$ cat config.mk
export PLATFORM = asap7
export DESIGN_NAME = pattern_tx
export DESIGN_NICKNAME = d
export VERILOG_FILES = /design/src/rtl/pattern_tx.sv
export SDC_FILE = /design/constraint.sdc
export NUM_CORES = 1
export LEC_CHECK = 0
export CORE_UTILIZATION = 27
export CORNER = TC
export CTS_BUF_LIST = BUFx16f_ASAP7_75t_R
export CTS_CLUSTER_DIAMETER = 50
export DETAILED_ROUTE_END_ITERATION = 7
export DONT_BUFFER_PORTS = 1
export SETUP_SLACK_MARGIN = 30.0
export SYNTH_ARGS = -nofsm -noshare
export SYNTH_HDL_FRONTEND = slang
export SYNTH_SLANG_ARGS = --single-unit
$ cat constraint.sdc
# times in ps, capacitances in fF
create_clock -name ck -period 235 [get_ports ck]
set_input_delay 0 -clock ck [delete_from_list [all_inputs] [get_ports ck]]
set_output_delay 0 -clock ck [all_outputs]
set_load 2 [all_outputs]
$ cat src/rtl/pattern_tx.sv
// pattern_tx: loads a W-bit pattern and shifts it out MSB-first, repeating rep+1 times with GAP idle cycles between frames.
// Optional feature macro PATTERN_TX_PARITY_EN appends an even-parity bit (PAR state) to every frame.
module pattern_tx #(
  parameter int W   = 4,
  parameter int GAP = 1
) (
  input  logic         ck,
  input  logic         rs,
  input  logic         start,
  input  logic [W-1:0] pat,
  input  logic [3:0]   rep,
  output logic         out,
  output logic         busy,
  output logic         done,
  output logic [2:0]   c
);

  localparam int            CW      = $clog2(W) + 1;
  localparam logic [CW-1:0] LastBit = CW'(W);
  localparam logic [3:0]    GapLast = 4'(GAP);

  typedef enum logic [2:0] {
    S_IDLE  = 3'b000,
    S_SHIFT = 3'b001,
    S_GAP   = 3'b010,
    S_DONE  = 3'b011,
    S_PAR   = 3'b100
  } state_e;

  state_e        state_q, state_d;
  logic          out_q, out_d;
  logic [W-1:0]  pat_q, pat_d;
  logic [W-1:0]  shift_q, shift_d;
  logic [CW-1:0] bitcnt_q, bitcnt_d;
  logic [3:0]    rep_q, rep_d;
  logic [3:0]    gapcnt_q, gapcnt_d;
  logic          frameEnd;

  always_ff @(posedge ck or posedge rs) begin
    if (rs) begin
      state_q  <= S_IDLE;
      out_q    <= 1'b0;
      pat_q    <= '0;
      shift_q  <= '0;
      bitcnt_q <= '0;
      rep_q    <= '0;
      gapcnt_q <= '0;
    end else begin
      state_q  <= state_d;
      out_q    <= out_d;
      pat_q    <= pat_d;
      shift_q  <= shift_d;
      bitcnt_q <= bitcnt_d;
      rep_q    <= rep_d;
      gapcnt_q <= gapcnt_d;
    end
  end

  // out_d is the value presented during the next cycle; shift_q holds the bits not yet sent.
  always_comb begin
    state_d  = state_q;
    out_d    = 1'b0;
    pat_d    = pat_q;
    shift_d  = shift_q;
    bitcnt_d = bitcnt_q;
    rep_d    = rep_q;
    gapcnt_d = gapcnt_q;
    frameEnd = 1'b0;

    case (state_q)
      S_IDLE: begin
        if (start) begin
          pat_d    = pat;
          shift_d  = {pat[W-2:0], 1'b0};
          out_d    = pat[W-1];
          bitcnt_d = CW'(1);
          rep_d    = rep;
          gapcnt_d = '0;
          state_d  = S_SHIFT;
        end
      end
      S_SHIFT: begin
        if (bitcnt_q == LastBit) begin
`ifdef PATTERN_TX_PARITY_EN
          state_d = S_PAR;
          out_d   = ^pat_q;
`else
          frameEnd = 1'b1;
`endif
        end else begin
          out_d    = shift_q[W-1];
          shift_d  = {shift_q[W-2:0], 1'b0};
          bitcnt_d = bitcnt_q + CW'(1);
        end
      end
`ifdef PATTERN_TX_PARITY_EN
      S_PAR: begin
        frameEnd = 1'b1;
      end
`endif
      S_GAP: begin
        if (gapcnt_q == GapLast) begin
          state_d  = S_SHIFT;
          out_d    = pat_q[W-1];
          shift_d  = {pat_q[W-2:0], 1'b0};
          bitcnt_d = CW'(1);
          rep_d    = rep_q - 4'd1;
        end else begin
          gapcnt_d = gapcnt_q + 4'd1;
        end
      end
      S_DONE: begin
        state_d = S_IDLE;
      end
      default: begin
        state_d = S_IDLE;
      end
    endcase

    // Shared exit after the last bit of a frame (data bit, or parity bit when enabled).
    if (frameEnd) begin
      if (rep_q != 4'd0) begin
        if (GAP == 0) begin
          state_d  = S_SHIFT;
          out_d    = pat_q[W-1];
          shift_d  = {pat_q[W-2:0], 1'b0};
          bitcnt_d = CW'(1);
          rep_d    = rep_q - 4'd1;
        end else begin
          state_d  = S_GAP;
          gapcnt_d = 4'd1;
        end
      end else begin
        state_d = S_DONE;
      end
    end
  end

  assign out  = out_q;
  assign c    = state_q;
  assign done = (state_q == S_DONE);
`ifdef PATTERN_TX_PARITY_EN
  assign busy = (state_q == S_SHIFT) || (state_q == S_GAP) || (state_q == S_PAR);
`else
  assign busy = (state_q == S_SHIFT) || (state_q == S_GAP);
`endif

endmodule

### Word-level counts from Yosys, hierarchy flattened

Index checks and enable logic that the tools add are counted.

* output and inout port bits: 6
* bits of input ports: 11
* register bits: 23
* logic and storage cells: 55

* add/sub/neg operators: 3
* equal/unequal tests: 11
* reduce and logical (&&, ||, !) cells: 9
* mux-type cells: 25

Operators by type and width (number)
* $mux 4: 9
* $pmux 3 s3: 2
* $pmux 4 s2: 2
* $mux 3: 4
* $pmux 4 s3: 1
* $ne 2x2->1 const B: 4
* $eq 3x2->1 const B: 2
* $mux 1: 6
* $ne 3x3->1 const B: 2
* $reduce_and 3->1: 2
* $add 4x1->4 const B: 1
* $eq 4x1->1 const B: 1
* $reduce_and 4->1: 1
* $reduce_bool 4->1: 1
* $sub 4x1->4 const B: 1
* $add 3x1->3 const B: 1
* $eq 3x1->1 const B: 1
* $eq 3x3->1 const B: 1
* $logic_not 3->1: 1
* $pmux 1 s3: 1
* $reduce_bool 3->1: 1
* $reduce_and 2->1: 1
* $reduce_bool 2->1: 1
* $logic_or 1x1->1: 1

### Depth between registers and ports, before layout

Gate-level depths: netlist of the first run.

* word-level depth: 5
* mapped depth: 6
* depth with buffers taken out: 5

### Worst setup path before layout of the first run

OpenSTA, ideal clock, no wires.

* path kind: reg2reg
* start point: register state_q[0] (netlist: c[0])
* end point: register bitcnt_q[2]
* data required time: 226.3 ps
* buffers on the path: 1
* library setup time: 8.7 ps
* clock period less this slack: 251.4 ps
* path slack: -16.4 ps
* stages on the path, launching flop included: 7
* arrival: 242.7 ps
* cells stage by stage: DFFASRHQNx1 INVx4 OR5x1 AO221x1 BUFx6f AO21x1 AO32x1

* cells in the longest elaborated chain, start to end: 3
* elaborated cells between the ends (all ways): 9
* classes of those cells: eq/ne: 5; mux: 1; reduce/logical: 3

RTL lines
* start, declared: line 30 `state_e state_q, state_d;`
* start signal, assigned: line 49 `state_q <= state_d;`
* $eq 3x2->1, or another cell as far along: line 70 `case (state_q)`
* $ne 2x2->1 (no source line) / $reduce_bool 3->1 (equally long branches)
* $reduce_and 4->1 (no source line)
* end signal, assigned: line 53 `bitcnt_q <= bitcnt_d;`
* end, declared: line 34 `logic [CW-1:0] bitcnt_q, bitcnt_d;`

Several ways; a longest one is shown, not always the timed one.
A chain may end at the register's enable or synchronous reset.

### Worst setup path in the final report of the first run

* start point: register gapcnt_q[0]
* end point: register shift_q[1]

* cells in the longest elaborated chain, start to end: 3

RTL lines
* start, declared: line 36 `logic [3:0] gapcnt_q, gapcnt_d;`
* start signal, assigned: line 55 `gapcnt_q <= gapcnt_d;`
* $eq 4x1->1: line 102 `if (gapcnt_q == GapLast) begin`
* $ne 2x2->1 (no source line)
* $reduce_and 4->1 (no source line)
* end signal, assigned: line 52 `shift_q <= shift_d;`
* end, declared: line 33 `logic [W-1:0] shift_q, shift_d;`

No other way between the ends.

==> flow_summary.yaml, run 1 <==
route:
  drt_iter0_drc: 1
  vias_per_cell: 5.681
  drc: 0
  drt-wirelength-per-cell_microns: 1.449
  ant_nets: 0
  totalWireLength_microns: 381
  num_vias: 1494
  dr.pass1.iters: 2
placed_design:
  hpwl_microns: 274.7
  place.gp.congestion: 0.4904
  place_ws_ps: -4.493
  portBuffers: 0
  placed_cells: 234
timing:
  setup_violations: 5
  min_period_over_period_pct: 101.4
  slew_headroom_pct: 43.29
  rsz0062_at_grt: "yes"
  skew_ps: 1.755
  final-max-slew-violation-count: 0
  tns_ps: -13.48
  finalCriticalPeriod_ps: 238.4
  worst-slew-pin-transition_ps: 181.5
  final.setup.worst_slack_ps: -3.362
  fmax_mhz: 4195
  hold_viol_final: 0
synth:
  synth.area.top_cells: "DFFASRHQNx1 44%, OA21x2 7.3%, AO21x1 6.7%"
  synth-warning-count: 1
  synth_compound_area_share_pct: 24.82
  synth_comb_area_leader: "compound AO/OA/AOI/OAI gates"
  yosysTopAreaCell: "DFFASRHQNx1"
  yosysSeqAreaShare_pct: 43.71
  synth_xor_area_share_pct: 0.8807
  netlist_instances: 136
  syn_area_sq_um: 18.21
  syn_avg_cell_area_sq_um: 0.1339
  synthFlopType: "DFFASRHQNx1"
  synth.distinct_cells: 29
  ys_ff_latch: 21
  synth_simple_gate_area_share_pct: 23.22
  yosysTopAreaCellShare_pct: 43.71
  synth_fa_ha_area_share_pct: 0
  async_flop_share_pct: 100.0
setup_path:
  worstSetupStartpointType: "flop"
  crit_fanout: 7
  arrival_ps: 258
  end_kind: "flop"
  cpPeakStageDelay_ps: 72
  worstPathRequired_ps: 254
  crit_chain: "OR5x1, AO221x1, BUFx6f, NAND2x1, OA21x2"
  crit_type: "flop to flop"
  ff2ff_setup_slack_ps: -3
  slowest_stage: "DFFASRHQNx1"
global_routing:
  grt-ovfl-total: 0
  track_usage_pct: 4.800
  grt_start_max_net_pins: 22
  grt_pass1_wl_microns: 625
  grt_pass1_vias: 1400
cells_and_area:
  nets: 215
  final_core_util_pct: 39.96
  mostFrequentLayoutCells: "25 x BUFx3, 21 x DFFASRHQNx1, 21 x TIEHIx1, 15 x INVx1, 15 x BUFx2"
  layout_commonest_cell: "BUFx3"
  drive_gt1_share_pct: 44.33
  final_cells: 263
  synthToLayoutAreaGrowth_pct: 44.92
  antenna_cells: 0
clock_tree:
  clkLatencyLatePin_ps: 37
  cts_buffers: 3
  cts.htree.levels: 1
  cts-root-buf: "BUFx16f"
  tritoncts: "built"
  clk_pin_slew_ps: 11
  cts_buffer_depth: 2
  cts_sinks: 21
outcome:
  outcome: "finished, violations left"
  failed_checks: "setup timing"
power_and_ir_drop:
  finalPower_mw: 0.7154
  cellLeakagePower_nw: 22.31
  worst_ir_drop_vdd_mv: 6.630
  cellPowerDensity_nw_per_um2: 27110
min_path:
  min_path_type: "input pin to flop"
floorplanning:
  initial_core_util_pct: 27.57
  ios: 17
  rows: 30
  core_sq_um: 66.05
  die_h_microns: 10.21
  design.die.area_sq_um: 104.3
  die_w_microns: 10.21
flow_run:
  drv_cap: 0
what timing repair did:
item | 4_1_cts | 5_1_grt
pin swaps | 11 | 6
setup buffers | 6 | 4
hold endpoints to repair | 32 | 0
setup endpoints to repair | 22 | 22
hold buffers | 15 | 0
resized for setup | 11 | 4
metrics by stage:
step | hold WS [ps] | area (sq um)
floorplan | 10.67 | 19.16
global placement | 11.18 | 22.58
detailed placement | 11.40 | 22.58
CTS | 0.03179 | 25.84
global route | 2.019 | 26.39
finish | 1.367 | 26.39
layout make-up:
type / count / area [sq um]
inverters: 17 / 0.8019
well taps: 60 / 1.750
clock buffers: 3 / 0.9623
fillers: 325 / 39.66
multi-input cells: 91 / 9.448
tie cells: 22 / 0.9623
flip-flops and latches: 21 / 7.961
clock inverters: 1 / 0.05832
repair buffers: 48 / 4.447
flip-flops by register name, summed over array words and instances (netlist names):
register,cells
bitcnt_q,3
c,2
gapcnt_q,4
out,1
pat_q,4
rep_q,4
shift_q,3
synth_stat cells (3+ instances only):
| cell type | count |
|---|---|
| DFFASRHQNx1 | 21 |
| INVx1 | 15 |
| AO21x1 | 14 |
| OA21x2 | 13 |
| NAND2x1 | 12 |
| NOR2x1 | 9 |
| AND2x2 | 8 |
| AND3x1 | 7 |
| AOI21x1 | 4 |
| BUFx2 | 3 |
| OA211x2 | 3 |
| OAI21x1 | 3 |
| OR2x2 | 3 |
| OR4x1 | 3 |
final timing paths:
check	cells after the start	start	to
max reg2reg	5	gapcnt_q[0]	shift_q[1]
max in group asynchronous	2	rs	gapcnt_q[3]
max	5	gapcnt_q[0]	shift_q[1]
min reg2reg	2	shift_q[1]	shift_q[1]
min	2	start	c[0]
min in group asynchronous	2	rs	pat_q[0]
critical path, delay by kind of cell (launching register included):
| family | cells | cell delay, ps |
|---|---|---|
| and+or+nand+nor | 2 | 63 |
| AOI/OAI and AO/OA | 2 | 61 |
| buffers and inverters | 1 | 24 |
| DFF | 1 | 72 |
power breakdown:
group	switching [mW]	internal (mW)	leakage, nW
clock network	0.0422	0.0895	1.59
logic	0.162	0.210	17.1
registers	0.0445	0.167	3.60
per-layer routing:
metal / up-vias / global-route usage (%) / routed length (microns)
M1: 574 / - / -
M2: 857 / 10.73 / 155
M3: 49 / 9.797 / 192
M4: 14 / 1.122 / 22
M5: 0 / 1.668 / 11
M6: 0 / 0 / 0
M7: - / 0 / 0
kinds of logic (layout without fill, tap and decap cells):
family | after synthesis | after routing
other | 2 | 22
AO/OA/AOI/OAI | 43 | 43
AND/OR/NAND/NOR | 47 | 47
flip-flops | 21 | 21
buffers and inverters | 22 | 69
XOR/XNOR | 1 | 1
Note: power is estimated with default switching activity, not from simulation.
==> inputs of run 2 (changes only) <==
--- a/config.mk
+++ b/config.mk
@@ -5,7 +5,7 @@
 export SDC_FILE = /design/constraint.sdc
 export NUM_CORES = 1
 export LEC_CHECK = 0
-export CORE_UTILIZATION = 27
+export CORE_UTILIZATION = 38
 export CORNER = TC
 export CTS_BUF_LIST = BUFx16f_ASAP7_75t_R
 export CTS_CLUSTER_DIAMETER = 50
==> run 2 against run 1 <==
  * The run still ends with setup timing unresolved
  * Non-clock buffer count increased by 2
  * Fmax decreased by 0.30%
  * Sequential share of layout area is 0.41 points higher
  * Utilization up 16 points
  * Flip-flop and latch count stayed put
  * Die area is 24% lower
  * Worst hold slack improved by 1.7 ps
  * Clock-buffer cell count unchanged
==> flow_summary.yaml, run 2 (synthesis results as in run 1) <==
cells_and_area:
  final_core_util_pct: 56.25
  nets: 217
  synthToLayoutAreaGrowth_pct: 43.00
  largestRegisters: "gapcnt_q x4, pat_q x4, rep_q x4"
  layout_commonest_cell: "BUFx3"
  antenna_cells: 0
  n_fill_cell: 234
  final_cells: 255
  drive_gt1_share_pct: 45.37
  mostFrequentLayoutCells: "31 x BUFx3, 21 x DFFASRHQNx1, 21 x TIEHIx1, 15 x INVx1"
route:
  m4_length_microns: 26
  wl_m2_microns: 142
  ant_nets: 0
  num_vias: 1459
  dr_wl_m3_microns: 201
  vias_per_cell: 5.722
  drt-wirelength-per-cell_microns: 1.506
  dr.pass1.iters: 3
  drc: 0
  drt_iter0_drc: 50
  totalWireLength_microns: 384
placed_design:
  place_ws_ps: -4.528
  place.gp.congestion: 0.4863
  placed_cells: 223
  portBuffers: 0
  hpwl_microns: 285.8
clock_tree:
  clkLatencyLatePin_ps: 37
  tritoncts: "built"
  cts_buffers: 3
  cts_sinks: 21
  clk_pin_slew_ps: 12
  cts_buffer_depth: 2
  cts.htree.levels: 1
  cts-root-buf: "BUFx16f"
floorplanning:
  initial_core_util_pct: 39.34
  design.die.area_sq_um: 79.60
  core_sq_um: 46.29
  die_w_microns: 8.922
  die_h_microns: 8.922
  ios: 17
  rows: 25
outcome:
  failed_checks: "setup timing"
  outcome: "finished, violations left"
timing:
  final-max-slew-violation-count: 0
  worst-slew-pin-transition_ps: 182.2
  fmax_mhz: 4183
  hold_viol_final: 0
  finalCriticalPeriod_ps: 239.1
  final.setup.worst_slack_ps: -4.074
  slew_headroom_pct: 43.07
  min_period_over_period_pct: 101.7
  skew_ps: 2.348
  rsz0062_at_grt: "yes"
  hold_ws_ps: 3.025
  setup_violations: 5
global_routing:
  grt_start_max_net_pins: 22
  grt-ovfl-total: 0
  grt_pass1_vias: 1369
  grt_pass1_wl_microns: 609
  track_usage_pct: 6.135
setup_path:
  crit_type: "flop to flop"
  arrival_ps: 258
  worstSetupStartpointType: "flop"
  crit_fanout: 7
  end_kind: "flop"
  worstPathRequired_ps: 254
power_and_ir_drop:
  worst_ir_drop_vdd_mv: 6.606
  cellPowerDensity_nw_per_um2: 27350
  finalPower_mw: 0.7123
  cellLeakagePower_nw: 22.17
flow_run:
  drv_cap: 0
min_path:
  min_path_type: "input pin to flop"
run 2: changes by cell type in the layout (fill, tap and decap cells not counted), sizes merged:
cell  delta
BUF      +2
run 2: power by group:
group	leakage [nW]	switching, mW	internal [mW]
Clock	1.59	0.0407	0.0895
Sequential	3.60	0.0447	0.167
Combinational	17.0	0.166	0.205
Total	22.2	0.251	0.461
run 2: what timing repair did:
| action | 4_1_cts | 5_1_grt |
|---|---|---|
| setup buffers | 2 | 12 |
| hold endpoints to repair | 32 | 0 |
| pin swaps | 5 | 7 |
| setup endpoints to repair | 22 | 22 |
| hold buffers | 14 | 0 |
| gates resized for setup | 2 | 9 |
run 2: routing by layer:
| metal | GRT usage, % | share of wire (%) |
|---|---|---|
| M2 | 12.73 | 37 |
| M3 | 13.31 | 52 |
| M4 | 1.784 | 6.8 |
| M5 | 1.758 | 3.4 |
| M6 | 0 | 0 |
| M7 | 0 | 0 |
run 2: path summary, 6_finish.rpt:
check	startpoint	end	slack [ps]	cells past startpoint
max	c[0]	shift_q[2]	-4	6
min	pat[3]	pat_q[3]	3	3
max reg2reg	c[0]	shift_q[2]	-4	6
min reg2reg	pat_q[3]	pat_q[3]	73	2
max in group asynchronous	rs	c[1]	195	2
min in group asynchronous	rs	rep_q[0]	6	2
run 2: layout make-up:
type	instances	area, sq um	area share [%]
multi-input cells	91	9.404	36.11
flip-flops and latches	21	7.961	30.57
repair buffers	50	4.432	17.02
well taps	50	1.458	5.599
clock buffers	3	0.9623	3.695
tie cells	22	0.9623	3.695
inverters	17	0.8019	3.080
clock inverters	1	0.05832	0.2240
run 2: through the flow:
step | TNS (ps) | cell area [sq um]
4_1_cts | -16.68 | 24.51
6_report | -15.18 | 26.04
5_1_grt | -45.97 | 26.04
3_5_place_dp | -10.72 | 22.21
2_1_floorplan | -58.43 | 19.16
3_3_place_gp | -5.232 | 22.21
run 2: critical path: stages, from the launching register on:
cell,delay (ps)
DFFASRHQNx1,74
INVx4,13
OR5x1,38
AO221x1,38
BUFx6f,25
NAND2x1,11
OA21x2,23
==> inputs of run 3 (changes only) <==
--- a/config.mk
+++ b/config.mk
@@ -5,12 +5,13 @@
 export SDC_FILE = /design/constraint.sdc
 export NUM_CORES = 1
 export LEC_CHECK = 0
-export CORE_UTILIZATION = 38
+export CORE_UTILIZATION = 40
 export CORNER = TC
 export CTS_BUF_LIST = BUFx16f_ASAP7_75t_R
 export CTS_CLUSTER_DIAMETER = 50
 export DETAILED_ROUTE_END_ITERATION = 7
 export DONT_BUFFER_PORTS = 1
+export GPL_ROUTABILITY_DRIVEN = 0
 export SETUP_SLACK_MARGIN = 30.0
 export SYNTH_ARGS = -nofsm -noshare
 export SYNTH_HDL_FRONTEND = slang
==> run 3 against run 2 <==
  * The run still ends with setup timing unresolved
  * Critical path type unchanged
  * Total power increased by 1.4%
  * Cell area grew 0.90%
  * Largest power group unchanged
  * Setup slack worse by 2.0 ps
  * Critical endpoint is now rep_q[1]
  * Register-to-register slack got worse by 2 ps
  * Highest routed layer unchanged
  * Non-clock buffer count unchanged
  * Clock power about the same
==> flow_summary.yaml, run 3 (synthesis results as in run 1) <==
outcome:
  outcome: "finished, violations left"
  failed_checks: "setup timing"
route:
  num_vias: 1461
  drt_iter0_drc: 18
  ant_nets: 0
  totalWireLength_microns: 392
  drt-wirelength-per-cell_microns: 1.549
  vias_per_cell: 5.775
  drc: 0
  dr_wl_m3_microns: 212
  dr.pass1.iters: 3
  m4_length_microns: 24
  wl_m2_microns: 139
cells_and_area:
  nets: 217
  mostFrequentLayoutCells: "30 x BUFx3, 21 x DFFASRHQNx1, 21 x TIEHIx1, 16 x INVx1"
  layout_commonest_cell: "BUFx3"
  final_area_sq_um: 26.27
  drive_gt1_share_pct: 45.37
  synthToLayoutAreaGrowth_pct: 44.28
  antenna_cells: 0
  largestRegisters: "gapcnt_q x4, pat_q x4, rep_q x4"
  final_cells: 253
  n_fill_cell: 230
timing:
  skew_ps: 1.594
  rsz0062_at_grt: "yes"
  slew_headroom_pct: 42.69
  worst-slew-pin-transition_ps: 183.4
  min_period_over_period_pct: 102.6
  final.setup.worst_slack_ps: -6.045
  final-max-slew-violation-count: 0
  fmax_mhz: 4149
  hold_viol_final: 0
  setup_violations: 9
  finalCriticalPeriod_ps: 241.0
global_routing:
  grt-ovfl-total: 0
  grt_start_max_net_pins: 22
  track_usage_pct: 6.944
  grt_pass1_vias: 1432
  grt_pass1_wl_microns: 660
floorplanning:
  initial_core_util_pct: 41.97
  die_h_microns: 8.747
  die_w_microns: 8.747
  core_sq_um: 43.39
  design.die.area_sq_um: 76.51
  ios: 17
  rows: 24
setup_path:
  worstSetupStartpointType: "flop"
  arrival_ps: 260
  worstPathRequired_ps: 254
  end_kind: "flop"
  crit_fanout: 8
  crit_type: "flop to flop"
  worst_r2r_path_depth: 5
placed_design:
  placed_cells: 225
  dpl_cell_area_sq_um: 22.50
  portBuffers: 0
  hpwl_microns: 286.3
power_and_ir_drop:
  cellPowerDensity_nw_per_um2: 27500
  cellLeakagePower_nw: 22.75
  worst_ir_drop_vdd_mv: 5.467
clock_tree:
  cts_sinks: 21
  tritoncts: "built"
  clkLatencyLatePin_ps: 37
  cts-root-buf: "BUFx16f"
  clk_pin_slew_ps: 11
  cts.htree.levels: 1
  cts_buffers: 3
  cts_buffer_depth: 2
min_path:
  hold_path_depth: 2
  min_path_type: "input pin to flop"
flow_run:
  drv_cap: 0
==> run 3: routing by layer <==
metal	track usage, %	share of wire (%)
M5	2.806	4.1
M7	0	0
M6	0	0
M2	13.74	35
M3	15.26	54
M4	1.823	6.1
==> run 3: area by class of cell <==
type	count	area, sq um	area share [%]
Sequential cell	21	7.961	30.30
Clock inverter	1	0.04374	0.1665
Tap cell	48	1.400	5.327
Clock buffer	3	0.9623	3.663
Multi-Input combinational cell	91	9.623	36.63
Inverter	17	0.8019	3.052
Timing Repair Buffer	50	4.520	17.20
Tie cell	22	0.9623	3.663
==> run 3: metrics by stage <==
step           setup TNS, ps  utilization (%)  hold WS (ps)  worst slack (ps)  total power [mW]
2_1_floorplan         -58.43                -         10.67            -14.11            0.4529
5_1_grt               -86.34            60.55         4.071            -12.13            0.7475
3_3_place_gp          -25.15            51.85         10.88            -8.011            0.5288
6_report              -29.54            60.55         2.715            -6.045            0.7225
3_5_place_dp          -62.34            51.85         10.95            -17.11            0.5334
4_1_cts               -17.03            59.95         1.254            -3.467            0.7110
==> run 3: final timing paths <==
| path | start | endpoint | slack, ps |
|---|---|---|---|
| min | start | c[0] | 3 |
| max | c[1] | rep_q[1] | -6 |
| max reg2reg | c[1] | rep_q[1] | -6 |
| max in group asynchronous | rs | out | 196 |
| min in group asynchronous | rs | rep_q[1] | 8 |
| min reg2reg | pat_q[3] | pat_q[3] | 74 |
==> run 3: timing repair <==
action	4_1_cts	5_1_grt
endpoints found under the hold margin	32	0
setup endpoints to repair	22	23
hold buffers	14	0
setup buffers	9	1
pin swaps	8	8
resized for setup	11	3
==> run 3: critical path: stages, from the launching register on <==
cell,delay [ps]
DFFASRHQNx1,81
INVx2,29
OA21x2,30
OA21x2,37
AND3x1,28
OR3x1,16
==> run 3: power breakdown <==
part | switching (mW) | internal (mW)
Clock | 0.0414 | 0.0892
Sequential | 0.0451 | 0.167
Combinational | 0.167 | 0.212
